===== src/rtl/of_pkg.sv =====
// of_pkg: shared constants and the decoded-instruction record passed from
// decode through operand fetch to execute.
package of_pkg;

   localparam int unsigned DATA_W     = 8;
   localparam int unsigned REG_ADDR_W = 3;
   localparam int unsigned NUM_REGS   = 2 ** REG_ADDR_W;
   localparam int unsigned PEND_W     = 2;

   typedef struct packed {
      logic [REG_ADDR_W-1:0] rs;
      logic [REG_ADDR_W-1:0] rt;
      logic [REG_ADDR_W-1:0] rd;
      logic [DATA_W-1:0]     imm;
      logic                  use_imm;
      logic                  reg_write;
   } of_instr_t;

endpackage


===== src/rtl/of_scoreboard.sv =====
// of_scoreboard: per-register count of in-flight writes, RAW/overflow hazard
// detection for the instruction offered by decode, and a sticky underflow flag.
// Ports:
//   clock, resetN              clock, synchronous active-low reset
//   chk_rs/rt/rd, chk_use_imm,
//   chk_reg_write              fields of the instruction being checked
//   inc_en, inc_addr           an accepted instruction will write inc_addr
//   dec_en, dec_addr           writeback commits dec_addr
//   hazard                     offered instruction must stall
//   sb_error                   sticky: commit seen for a register with no pending write
module of_scoreboard
   import of_pkg::*;
(
   input  logic                  clock,
   input  logic                  resetN,
   input  logic [REG_ADDR_W-1:0] chk_rs,
   input  logic [REG_ADDR_W-1:0] chk_rt,
   input  logic [REG_ADDR_W-1:0] chk_rd,
   input  logic                  chk_use_imm,
   input  logic                  chk_reg_write,
   input  logic                  inc_en,
   input  logic [REG_ADDR_W-1:0] inc_addr,
   input  logic                  dec_en,
   input  logic [REG_ADDR_W-1:0] dec_addr,
   output logic                  hazard,
   output logic                  sb_error
);

   localparam logic [PEND_W-1:0] CNT_MAX = '1;

   logic [PEND_W-1:0]   cnt_q [NUM_REGS];
   logic [PEND_W-1:0]   cnt_d [NUM_REGS];
   logic [NUM_REGS-1:0] inc_hit;
   logic [NUM_REGS-1:0] dec_hit;
   logic                sb_error_q;
   logic                sb_error_d;

   // Registered counts only: a commit in the same cycle does not release a stall.
   always_comb begin
      hazard = (cnt_q[chk_rs] != '0)
            || (!chk_use_imm && (cnt_q[chk_rt] != '0))
            || (chk_reg_write && (cnt_q[chk_rd] == CNT_MAX));
   end

   always_comb begin
      inc_hit    = inc_en ? (NUM_REGS'(1) << inc_addr) : '0;
      dec_hit    = dec_en ? (NUM_REGS'(1) << dec_addr) : '0;
      sb_error_d = sb_error_q;
      for (int unsigned r = 0; r < NUM_REGS; r++) begin
         cnt_d[r] = cnt_q[r];
         if (dec_hit[r] && (cnt_q[r] == '0)) begin
            sb_error_d = 1'b1;
         end
         // Simultaneous increment and decrement cancel; an unmatched
         // decrement of a zero count is clamped at zero.
         if (inc_hit[r] && !dec_hit[r]) begin
            cnt_d[r] = cnt_q[r] + 1'b1;
         end else if (!inc_hit[r] && dec_hit[r] && (cnt_q[r] != '0)) begin
            cnt_d[r] = cnt_q[r] - 1'b1;
         end
      end
   end

   always_ff @(posedge clock) begin
      if (!resetN) begin
         for (int unsigned r = 0; r < NUM_REGS; r++) begin
            cnt_q[r] <= '0;
         end
         sb_error_q <= 1'b0;
      end else begin
         for (int unsigned r = 0; r < NUM_REGS; r++) begin
            cnt_q[r] <= cnt_d[r];
         end
         sb_error_q <= sb_error_d;
      end
   end

   assign sb_error = sb_error_q;

endmodule


===== src/rtl/operand_fetch.sv =====
// operand_fetch: accepts decoded instructions, drives register-file read
// addresses, captures the 1-cycle-latency read data and presents operands to
// execute over valid/ready. RAW hazards stall in decode via the scoreboard.
// Ports:
//   clock, resetN                   clock, synchronous active-low reset
//   dec*                            decode handshake and instruction fields
//   rfReadAddr1/2, rfReadData1/2    register file read ports (data 1 cycle later)
//   wbEn, wbAddr                    writeback commit
//   ex*                             execute handshake and operands
//   sbError                         sticky scoreboard underflow
module operand_fetch
   import of_pkg::*;
(
   input  logic                  clock,
   input  logic                  resetN,
   input  logic                  decValid,
   output logic                  decReady,
   input  logic [REG_ADDR_W-1:0] decRs,
   input  logic [REG_ADDR_W-1:0] decRt,
   input  logic [REG_ADDR_W-1:0] decRd,
   input  logic [DATA_W-1:0]     decImm,
   input  logic                  decUseImm,
   input  logic                  decRegWrite,
   output logic [REG_ADDR_W-1:0] rfReadAddr1,
   output logic [REG_ADDR_W-1:0] rfReadAddr2,
   input  logic [DATA_W-1:0]     rfReadData1,
   input  logic [DATA_W-1:0]     rfReadData2,
   input  logic                  wbEn,
   input  logic [REG_ADDR_W-1:0] wbAddr,
   output logic                  exValid,
   input  logic                  exReady,
   output logic [DATA_W-1:0]     exOpA,
   output logic [DATA_W-1:0]     exOpB,
   output logic [REG_ADDR_W-1:0] exRd,
   output logic                  exRegWrite,
   output logic                  sbError
);

   of_instr_t             dec_instr;
   of_instr_t             a_q, a_d;
   logic                  a_valid_q, a_valid_d;
   logic                  out_valid_q, out_valid_d;
   logic [DATA_W-1:0]     ex_opa_q, ex_opa_d;
   logic [DATA_W-1:0]     ex_opb_q, ex_opb_d;
   logic [REG_ADDR_W-1:0] ex_rd_q, ex_rd_d;
   logic                  ex_rw_q, ex_rw_d;
   logic                  hazard;
   logic                  a_move;
   logic                  dec_ready;
   logic                  accept;

   of_scoreboard u_scoreboard (
      .clock         (clock),
      .resetN        (resetN),
      .chk_rs        (decRs),
      .chk_rt        (decRt),
      .chk_rd        (decRd),
      .chk_use_imm   (decUseImm),
      .chk_reg_write (decRegWrite),
      .inc_en        (accept && decRegWrite),
      .inc_addr      (decRd),
      .dec_en        (wbEn),
      .dec_addr      (wbAddr),
      .hazard        (hazard),
      .sb_error      (sbError)
   );

   always_comb begin
      dec_instr = '{rs: decRs, rt: decRt, rd: decRd, imm: decImm,
                    use_imm: decUseImm, reg_write: decRegWrite};

      a_move    = a_valid_q && (!out_valid_q || exReady);
      dec_ready = !hazard && (!a_valid_q || a_move);
      accept    = decValid && dec_ready;

      // A held stage A keeps re-reading its own sources, so the read data
      // seen next cycle always belongs to whatever occupies stage A.
      rfReadAddr1 = accept ? decRs : a_q.rs;
      rfReadAddr2 = accept ? decRt : a_q.rt;

      a_d         = a_q;
      a_valid_d   = a_valid_q;
      out_valid_d = out_valid_q;
      ex_opa_d    = ex_opa_q;
      ex_opb_d    = ex_opb_q;
      ex_rd_d     = ex_rd_q;
      ex_rw_d     = ex_rw_q;

      if (a_move) begin
         out_valid_d = 1'b1;
         ex_opa_d    = rfReadData1;
         ex_opb_d    = a_q.use_imm ? a_q.imm : rfReadData2;
         ex_rd_d     = a_q.rd;
         ex_rw_d     = a_q.reg_write;
      end else if (exReady) begin
         out_valid_d = 1'b0;
      end

      if (accept) begin
         a_valid_d = 1'b1;
         a_d       = dec_instr;
      end else if (a_move) begin
         a_valid_d = 1'b0;
      end
   end

   always_ff @(posedge clock) begin
      if (!resetN) begin
         a_q         <= '0;
         a_valid_q   <= 1'b0;
         out_valid_q <= 1'b0;
         ex_opa_q    <= '0;
         ex_opb_q    <= '0;
         ex_rd_q     <= '0;
         ex_rw_q     <= 1'b0;
      end else begin
         a_q         <= a_d;
         a_valid_q   <= a_valid_d;
         out_valid_q <= out_valid_d;
         ex_opa_q    <= ex_opa_d;
         ex_opb_q    <= ex_opb_d;
         ex_rd_q     <= ex_rd_d;
         ex_rw_q     <= ex_rw_d;
      end
   end

   assign decReady   = dec_ready;
   assign exValid    = out_valid_q;
   assign exOpA      = ex_opa_q;
   assign exOpB      = ex_opb_q;
   assign exRd       = ex_rd_q;
   assign exRegWrite = ex_rw_q;

endmodule


===== config.mk =====
export PLATFORM = asap7
export DESIGN_NAME = operand_fetch
export DESIGN_NICKNAME = d
export VERILOG_FILES = /design/src/rtl/of_pkg.sv /design/src/rtl/of_scoreboard.sv /design/src/rtl/operand_fetch.sv
export SDC_FILE = /design/constraint.sdc
export NUM_CORES = 1
export LEC_CHECK = 0
export ABC_AREA = 1
export BUFFER_PORTS_ARGS = -buffer_cell BUFx2_ASAP7_75t_R
export CAP_MARGIN = 5
export CORE_UTILIZATION = 62
export CORNER = TC
export DETAILED_ROUTE_END_ITERATION = 10
export HOLD_SLACK_MARGIN = 12.0
export PLACE_DENSITY_LB_ADDON = 0.15
export SLEW_MARGIN = 20
export SYNTH_ARGS = -nofsm -noshare
export SYNTH_HDL_FRONTEND = slang
export SYNTH_HIERARCHICAL = 1
export SYNTH_MINIMUM_KEEP_SIZE = 0
export SYNTH_SLANG_ARGS = --single-unit

===== constraint.sdc =====
# times in ps, capacitances in fF
create_clock -name clock -period 1510 [get_ports clock]
set_clock_uncertainty 20 [all_clocks]
set_input_delay 302 -clock clock [delete_from_list [all_inputs] [get_ports clock]]
set_output_delay 302 -clock clock [all_outputs]
set_load 1 [all_outputs]

==> metrics, run 1 <==
slew margin rel.=0.391; worst-margin pin slew=about 190 ps; commonest cells after routing, fill and taps aside=BUFx2 (81), INVx1 (72), OAI21x1 (70); Final setup viols=0; Final Util=0.721; Arr. time, crit path=622 ps; fraction of the mapped netlist area in compound gates=0.311; Static Leak=roughly 0.055 uW; Initial Util=0.638; Clock Latency Late Sink=around 63 ps; Die Wd=11.6 um; post-synthesis xor/xnor area fraction=0.00582; M4 wire length=80 um; DIE AREA=between 100 and 150 um2; DP Wirelength=~800 um; GRT busiest layer=M3; # Max-Cap Violations=0; die height=~12 um; main combinational cell family by area after synthesis=compound AO/OA/AOI/OAI gates; # DRC=0; PostCTS Resize Cnt=0; row cnt=35; Tightest Hold Check Type=reg2reg; Routed Wire Length=a little over 1000 um; startpoint types=input pin; TritonCTS buffer count=9; fill count=between 500 and 600; WL/cell=around 1.7 um; CTS Sinks=58; Max Buffers Root-to-Sink=2; Cells after DPL=between 500 and 600; I/O pin total=slightly above 70; Adder-Cell Fraction of Synth Area=0; Global Route M3 Usage=0.210; CTS tree=done; Finished Layout Cells=613; DR vias=between 3000 and 4000; ratio of cells with drive above 1 in the final layout=0.278; input/output buffers=71; final cycle utilization of the critical path=0.625; Synth Instances=474; Final Critical Period=between 900 and 1000 ps; Critical Path, Cell by Cell=BUFx2, INVx1, NAND2x1, AOI21x1, AOI21x1, AOI21x1, NAND2x1, NAND3x1, INVx1, OAI21x1, OAI21x1, NAND2x1, BUFx2; Nets=581; CTS clk-pin slew, worst paths=31 ps; simple-gate portion of the synthesized area=0.281; Synthesized Nets=a little over 500; DRT iter0 DRCs=85; WP data required=about 1200 ps; crit end category=output port; first-pass GRT wire length=1730 um; FF+latch count, synth=58; Ys Warns=33; # hold bufs at CTS=0; Synth area leaders=DFFHQNx1 (29%), OAI21x1 (14%), AOI21x1 (14%); Area growth syn-to-layout=13.1%; Hold Fails Final Rpt=0; Worst VDD drop=approximately 660 uV; post-route ant nets=0; diodes inserted=0; largest net degree at the start of global routing=37; slowest CP cell=OAI21x1; CTS HTree Levels=3; most common cell after layout, fill and taps aside=BUFx2; Post-CTS Setup Inserts=0; P per Cell Area=roughly 1900 nW/um2; DR pass1 iterations=4; count of pins over their slew limit=0; Yosys top cell by area=DFFHQNx1; setup TNS=0 ps; cell area after synthesis=between 50 and 60 um2; share of the synthesized area in the top cell type=0.294; CP peak stage delay=69 ps; vias in the first global route=approximately 4000; reg2reg path depth=17; library cells used by synthesis=32; post-synthesis average cell area=around 0.12 um2; M2 Use GR=0.200; vias per cell=roughly 6.5; sequential fraction of the synthesis area=0.294; M4 GRT Util=0.0281; status=completed; WHS Path Cells=1; M3 WL=528 um; CP max FO=19; WL M2=roughly 380 um; GP Congestion=0.544; root buf cell=BUFx2; RSZ-0062 raised after global routing=false; critical path class=in2out; GR Util All Layers=0.0965; Max Freq=~1100 MHz; Core Footprint=90.3 um2; Congestion Overflow GR=0
==> worst max-delay path, delay by kind of cell <==
family | cells | cell delay, ps
AND/OR/NAND/NOR | 4 | 62
AO/OA/AOI/OAI | 5 | 147
buffers and inverters | 4 | 106
==> metrics by stage <==
step	worst slack, ps	power (uW)	area, um2	hold slack [ps]
after floorplan	659	71.5	57.6	31.4
after global routing	552	125	65.1	34.0
after detailed placement	567	76.9	62.8	33.1
after global placement	578	76.6	62.8	32.5
final	566	122	65.1	31.5
after CTS	567	122	65.1	32.1
==> layer usage <==
metal | up-vias | part of all wire
M6 | 0 | 0
M1 | 1663 | -
M2 | 2124 | 0.37
M5 | 0 | 0.032
M7 | - | 0
M3 | 162 | 0.52
M4 | 40 | 0.079
==> cells in the mapped netlist <==
library cell / number
OR3x2: 1
NOR2x1: 14
BUFx6f: 2
XOR2x2: 1
XOR2x1: 1
AND4x1: 1
NOR2x2: 9
BUFx2: 10
AO21x1: 10
INVx4: 2
OR4x2: 1
INVx2: 7
OAI21x1: 70
NAND2x2: 7
BUFx16f: 2
NAND2x1: 51
AND3x1: 6
NAND3x1: 24
OR4x1: 3
OR3x1: 14
OAI22x1: 1
AND4x2: 2
OR2x2: 2
BUFx3: 5
AND2x2: 16
INVx1: 72
AOI21x1: 67
AND2x4: 1
INVx3: 4
OA21x2: 9
BUFx4: 1
DFFHQNx1: 58
==> power breakdown <==
part	switching (uW)	total [uW]	internal (uW)	leakage (uW)
Clock	17.8	46.9	29.1	0.00317
Sequential	2.01	50.6	48.6	0.0129
Combinational	15.3	24.2	8.88	0.0390
Total	35.1	122	86.6	0.0550
==> state kept, by name (all words and copies together) (netlist names) <==
signal / flops
a_q: 19
u_scoreboard/cnt_q: 16
exOpA: 8
exOpB: 8
exRd: 3
a_valid_q: 1
exRegWrite: 1
exValid: 1
u_scoreboard/sb_error: 1
==> final timing paths <==
path | slack [ps] | startpoint | to
worst max-delay path | 566 | decRd[0] | rfReadAddr2[0]
worst min-delay path | 32 | exOpB[3] | exOpB[3]
worst max register to register | 962 | u_scoreboard/cnt_q[5][0] | u_scoreboard/cnt_q[6][0]
worst min register to register | 32 | exOpB[3] | exOpB[3]
==> area by class of cell <==
| type | count | area, um2 | area share |
|---|---|---|---|
| Multi-Input combinational cell | 311 | 34.5 | 0.529 |
| Clock buffer | 16 | 2.33 | 0.0358 |
| Sequential cell | 58 | 16.9 | 0.260 |
| Inverter | 85 | 4.02 | 0.0618 |
| Timing Repair Buffer | 73 | 5.35 | 0.0822 |
| Tap cell | 70 | 2.04 | 0.0313 |
==> kinds of logic (layout without fill, tap and decap cells) <==
| family | Yosys count | after routing |
|---|---|---|
| compound gates | 157 | 157 |
| xor+xnor | 2 | 2 |
| buf+inv | 105 | 174 |
| flops | 58 | 58 |
| simple gates | 152 | 152 |
Note: power is estimated with default switching activity, not from simulation.
==> run 2: changes to the inputs <==
ABC_AREA = 0   (was 1)
CORE_UTILIZATION = 56   (was 62)
clock period = 970 ps   (was 1510 ps; I/O delays follow)
==> run 2 against run 1 <==
  * Via count shrank 3.6%
  * Highest routed layer unchanged
  * Critical path depth decreased by 4
  * Largest power group unchanged
  * Worst setup slack got worse by 330 ps
  * Register-to-register slack worse by 580 ps
  * Global-route usage down 0.26 points
==> metrics, run 2 <==
status=completed; DP Wirelength=696 um (-15%); crit end category=output port; post-synthesis average cell area=0.119 um2 (-2.4%); Final setup viols=0 (unchanged); DR vias=3846 (-3.6%); Register Area=16.9 um2 (unchanged); Clock Latency Late Sink=63 ps (about the same); TritonCTS buffer count=9 (unchanged); Critical Path, Cell by Cell=BUFx2, OR3x1, OA211x2, OR4x1, AND5x1, OAI21x1, NOR3x1, OA21x2, BUFx2; most common cell after layout, fill and taps aside=BUFx2; Area growth syn-to-layout=14.0%; WL/cell=1.79 um (+7.6%); simple-gate portion of the synthesized area=0.321 (+0.0392); setup TNS=0 ps (unchanged); Routed Wire Length=964 um (-5.2%); CP bufs+invs=2 (-2); synth cell count leaders=INVx1 (69), DFFHQNx1 (58), OA211x2 (45); Design Power=176 uW (+44%); Post-CTS Setup Inserts=0 (unchanged); Adder-Cell Fraction of Synth Area=0 (unchanged); vias per cell=7.12 (+9.4%); CP endpoint=rfReadAddr2[0]; die height=11.3 um (-2.6%); root buf cell=BUFx2; GR Util All Layers=0.0940 (-0.00255); DIE AREA=129 um2 (-5.0%); Hold Fails Final Rpt=0 (unchanged); I/O pin total=72 (unchanged); top flop regs=a_q x19, u_scoreboard/cnt_q x16; Reg2Reg Setup Slack=383 ps (-580 ps); CP dominant cell by count=BUFx2; input/output buffers=71 (unchanged); Static Leak=0.0497 uW (-9.7%); M4 wire length=93 um (+16%); ys async rst share=0 (unchanged); cell area after synthesis=48.9 um2 (-15%); switching share of power=0.269 (-0.0190); CP peak stage delay=58 ps (-11 ps); max reg flops=19 (unchanged); PostCTS Resize Cnt=0 (unchanged); Tightest Hold Check Type=reg2reg; P per Cell Area=3150 nW/um2 (+69%); CTS clk-pin slew, worst paths=32 ps (about the same); library cells used by synthesis=28 (-13%); Synthesized Nets=455 (-12%); Arr. time, crit path=517 ps (-105 ps); top routing layer in use=M5; # Max-Cap Violations=0 (unchanged); DRT iter0 DRCs=90 (+5.9%); number of cells on the critical path=9 (-4); multi-input logic area=26.7 um2 (-23%); fill count=484 (-5.5%); Worst R2R Start=u_scoreboard/cnt_q[0][0]; critical path class=in2out; Die Wd=11.3 um (-2.6%); clock share of power=0.335 (-0.050); critical path startpoint=decRd[0]; Final Critical Period=between 700 and 800 ps; Top delay family on crit path=simple AND/OR/NAND/NOR gates; slowest CP cell=NOR3x1; Max Buffers Root-to-Sink=2 (unchanged); row cnt=34 (-2.9%); share of the synthesized area in the top cell type=0.346 (+0.0525); first-pass GRT wire length=1550 um (-10%); Ys Warns=33 (unchanged); Internal=128 uW (+48%); WP data required=756 ps (-432 ps); diodes inserted=0 (unchanged); WL M2=372 um (-0.80%); ratio of cells with drive above 1 in the final layout=0.396 (+0.118); worst-margin pin slew=190 ps (-5.11 ps); Initial Util=0.573 (-0.0646); startpoint types=input pin; Sequential Power Share=0.465 (+0.049); commonest cells after routing, fill and taps aside=BUFx2 (81), INVx1 (69), DFFHQNx1 (58); Nets=510 (-12%); sw power=47.3 uW (+35%); # DRC=0 (unchanged); Synth Instances=412 (-13%); vias in the first global route=3553 (-9.6%); R2R Path End=u_scoreboard/cnt_q[6][0]; CP max FO=21 (+2); most common cell in the netlist=INVx1; Yosys top cell by area=DFFHQNx1; Worst VDD drop=1130 uV (+71%); Synth area leaders=DFFHQNx1 (35%), OA211x2 (11%), OR4x1 (7.9%); reg2reg path depth=13 (-4); RSZ-0062 raised after global routing=false; Comb power frac=0.200 (about the same); main combinational cell family by area after synthesis=simple AND/OR/NAND/NOR gates; Congestion Overflow GR=0 (unchanged); DR pass1 iterations=4 (unchanged); slew margin rel.=0.407 (+0.0160); Core Footprint=85.3 um2 (-5.6%); CTS Sinks=58 (unchanged); post-route ant nets=0 (unchanged); Top FF cell, synth=DFFHQNx1; post-synthesis xor/xnor area fraction=0.0295 (+0.0237); GP Congestion=0.533 (-2.1%); # hold bufs at CTS=0 (unchanged); CTS tree=done; M3 WL=461 um (-13%); FF+latch count, synth=58 (unchanged); sequential fraction of the synthesis area=0.346 (+0.0525); Top reg by flops=a_q; largest net degree at the start of global routing=59 (+59%); count of pins over their slew limit=0 (unchanged); final cycle utilization of the critical path=0.754; fraction of the mapped netlist area in compound gates=0.196 (-0.115); Max Freq=about 1400 MHz; CTS HTree Levels=3 (unchanged)
[run 2: changes by cell type after synthesis, moves of 14 or more]
| cell | change |
|---|---|
| AND4x1 | +14 |
| NAND3x1 | -24 |
| AOI21x1 | -67 |
| OAI21x1 | -63 |
| NAND2x1 | -38 |
| OR4x1 | +35 |
| AND3x1 | +18 |
| OA211x2 | +45 |
[run 2: power groups by stage]
stage / registers, uW / logic [uW] / clock network [uW]
global placement: 84.7 / 34.8 / 0
CTS: 81.6 / 35.2 / 59.1
detailed placement: 84.7 / 35.0 / 0
finish: 81.6 / 35.1 / 58.9
floorplan: 83.2 / 27.0 / 0
global route: 81.9 / 37.0 / 61.4
[run 2: final cells by class]
class                           instances  share of cell area
Multi-Input combinational cell        257               0.479
Sequential cell                        58               0.304
Timing Repair Buffer                   72              0.0945
Inverter                               69              0.0542
Tap cell                               68              0.0356
Clock buffer                           14              0.0304
Clock inverter                          2             0.00262
[run 2: worst min-delay path by stage]
stage | from | endpoint | cells past startpoint
floorplan | u_scoreboard/sb_error | u_scoreboard/sb_error | 2
global placement | u_scoreboard/sb_error | u_scoreboard/sb_error | 2
detailed placement | u_scoreboard/sb_error | u_scoreboard/sb_error | 2
CTS | u_scoreboard/sb_error | u_scoreboard/sb_error | 2
global route | u_scoreboard/sb_error | u_scoreboard/sb_error | 2
finish | u_scoreboard/sb_error | u_scoreboard/sb_error | 2
[run 2: worst register-to-register path, stage delays in order (launching register included)]
cell      delay (ps)
DFFHQNx1          82
OR3x1             40
OA211x2           35
OR4x1             38
AND5x1            28
OAI21x1           37
NOR3x1            61
BUFx3             49
AND2x2            40
NAND2x1           31
OR3x1             39
XNOR2x2           42
NOR2x1            10
OA21x2            23
[run 2: per-stage QoR]
step                instances  cell area (um2)  setup WS [ps]  hold WS [ps]   util
floorplan                 412             48.9            335          51.0      -
global placement          524             53.9            250          53.4  0.632
detailed placement        524             53.9            244          53.9  0.632
CTS                       540             55.7            243          53.6  0.653
global route              540             55.7            226          56.1  0.653
finish                    540             55.7            239          52.9  0.653
[run 2: layer usage]
metal | up-vias | global-route usage
M1 | 1558 | -
M2 | 2014 | 0.206
M3 | 230 | 0.187
M4 | 44 | 0.0341
M5 | 0 | 0.0320
M6 | 0 | 0
M7 | - | 0
[run 2: cell families (layout without fill, tap and decap cells)]
kind of cell           count (synthesis)  after routing
flip-flops                            58             58
AO/OA/AOI/OAI                         86             86
buffers and inverters                 97            157
AND/OR/NAND/NOR                      162            162
XOR/XNOR                               9              9
==> run 3: changes to the inputs <==
ABC_AREA = 1   (was 0)
CORE_UTILIZATION = 58   (was 56)
clock period = 770 ps   (was 970 ps; I/O delays follow)
==> run 3 against run 2 <==
  * Worst setup slack worse by 120 ps
  * Hold slack worse by 21 ps
  * Global-route usage is 0.14 points higher
  * Die area is 11% higher
  * Non-clock buffer count is 1 higher
  * Final area is 15% higher
  * Cell count is 14% higher
  * Sequential cell count stayed put
  * Total power is 13% higher
  * Via count is 2.5% higher
  * Sequential share of layout area is 3.9 points lower
==> metrics, run 3 (same netlist as run 1, synthesis figures left out) <==
Worst VDD drop=1100 uV (-2.3%); Sequential Power Share=0.498 (+0.033); commonest cells after routing, fill and taps aside=BUFx2 (82), INVx1 (72), OAI21x1 (70); CP peak stage delay=68 ps (+10 ps); first-pass GRT wire length=1740 um (+12%); WP data required=596 ps (-160 ps); post-route ant nets=0 (unchanged); RSZ-0062 raised after global routing=false; CTS clk-pin slew, worst paths=29 ps (-3 ps); Clock Latency Late Sink=63 ps (about the same); Congestion Overflow GR=0 (unchanged); Static Leak=0.0530 uW (+6.7%); vias per cell=6.42 (-9.9%); largest net degree at the start of global routing=37 (-37%); DRT iter0 DRCs=75 (-17%); Die Wd=12.0 um (+5.5%); CTS HTree Levels=3 (unchanged); Internal=133 uW (+3.4%); Initial Util=0.596 (+0.0233); M4 wire length=92 um (-1.1%); worst-margin pin slew=197 ps (+7.16 ps); WL M2=361 um (-3.0%); Cell Area, Placed=62.8 um2 (+17%); Comb power frac=0.239 (+0.039); DR vias=3941 (+2.5%); diodes inserted=0 (unchanged); Worst R2R Start=u_scoreboard/cnt_q[5][0]; row cnt=36 (+5.9%); Area growth syn-to-layout=11.2%; most common cell after layout, fill and taps aside=BUFx2; hold_ws=32.1 ps (-20.8 ps); PostCTS Resize Cnt=0 (unchanged); vias in the first global route=3893 (+9.6%); P per Cell Area=3110 nW/um2 (-1.3%); max reg flops=19 (unchanged); Arr. time, crit path=477 ps (-40 ps); sw power=66.6 uW (+41%); Critical Path, Cell by Cell=BUFx2, INVx1, NAND2x1, AOI21x1, AOI21x1, AOI21x1, NAND2x1, NAND3x1, INVx1, OAI21x1, OAI21x1, NAND2x1, BUFx2; ratio of cells with drive above 1 in the final layout=0.277 (-0.119); root buf cell=BUFx2; GP Congestion=0.557 (+4.5%); slowest CP cell=OAI21x1; Final setup viols=0 (unchanged); Top reg by flops=a_q; CP bufs+invs=4 (+2); final cycle utilization of the critical path=0.846; Hold Crit Start=exOpA[7]; Design Power=199 uW (+13%); Final Critical Period=651 ps; count of pins over their slew limit=0 (unchanged); DP Wirelength=833 um (+20%); M3 WL=534 um (+16%); status=completed; critical path startpoint=decRd[0]; top flop regs=a_q x19, u_scoreboard/cnt_q x16; CTS tree=done; CTS Sinks=58 (unchanged); input/output buffers=71 (unchanged); Post-CTS Setup Inserts=0 (unchanged); clock share of power=0.263 (-0.072); # DRC=0 (unchanged); DIE AREA=143 um2 (+11%); CP max FO=19 (-9.5%); setup TNS=0 ps (unchanged); crit end category=output port; Nets=581 (+14%); Tightest Hold Check Type=reg2reg; # Max-Cap Violations=0 (unchanged); Max Buffers Root-to-Sink=2 (unchanged); startpoint types=input pin; switching share of power=0.334 (+0.0651); Core Footprint=96.6 um2 (+13%); Max Freq=around 1500 MHz; Routed Wire Length=1030 um (+7.3%); TritonCTS buffer count=9 (unchanged); slew margin rel.=0.384 (-0.0224); critical path class=in2out; die height=12.0 um (+5.5%); Hold Fails Final Rpt=0 (unchanged); GR Util All Layers=0.0953 (+0.00136); # hold bufs at CTS=0 (unchanged); I/O pin total=72 (unchanged); Top delay family on crit path=compound AO/OA/AOI/OAI gates; Final Instance Area=64.0 um2 (+15%); WL/cell=1.68 um (-5.7%); top routing layer in use=M5; DR pass1 iterations=3 (-1)
-- run 3: layout make-up --
cell class | count | area, um2
Sequential cell | 58 | 16.9
Inverter | 85 | 4.02
Timing Repair Buffer | 73 | 5.35
Tap cell | 72 | 2.10
Clock buffer | 13 | 1.04
Clock inverter | 2 | 0.146
Fill cell | 562 | 32.6
Multi-Input combinational cell | 311 | 34.5
-- run 3: path summary, 6_finish.rpt --
path                                   end  slack (ps)  depth (start not counted)
setup / recovery            rfReadAddr1[0]         119                         13
hold / removal                    exOpA[7]          32                          1
setup reg to reg  u_scoreboard/cnt_q[6][0]         258                         16
hold reg to reg                   exOpA[7]          32                          1
-- run 3: through the flow --
stage | std cells | utilization | setup slack [ps]
floorplan | 474 | - | 206
global placement | 599 | 0.651 | 133
detailed placement | 599 | 0.651 | 123
CTS | 614 | 0.663 | 120
global route | 614 | 0.663 | 104
finish | 614 | 0.663 | 119
-- run 3: routing by layer --
metal  global-route usage  vias to the layer above
M1                      -                     1662
M2                  0.197                     2076
M3                  0.201                      157
M4                 0.0282                       46
M5                 0.0381                        0
M6                      0                        0
M7                      0                        -
-- run 3: power by group through the flow --
| stage | clock network (uW) | logic, uW | registers [uW] |
|---|---|---|---|
| floorplan | 0 | 38.1 | 102 |
| detailed placement | 0 | 47.8 | 103 |
| global route | 55.8 | 50.2 | 99.5 |
| CTS | 52.7 | 47.9 | 99.3 |
| finish | 52.5 | 47.5 | 99.2 |
| global placement | 0 | 47.2 | 103 |
-- run 3: worst register-to-register path: stages (launching register included) --
cell and delay [ps]:
DFFHQNx1 81, INVx1 36, AND3x1 35, OAI21x1 12, AOI21x1 14, NAND2x1 12
NAND3x1 18, AOI21x1 44, NAND3x1 41, INVx1 29, NAND2x1 30, INVx1 16
AND3x1 27, NAND2x1 27, OAI21x1 19, AND2x2 26, NOR2x2 10
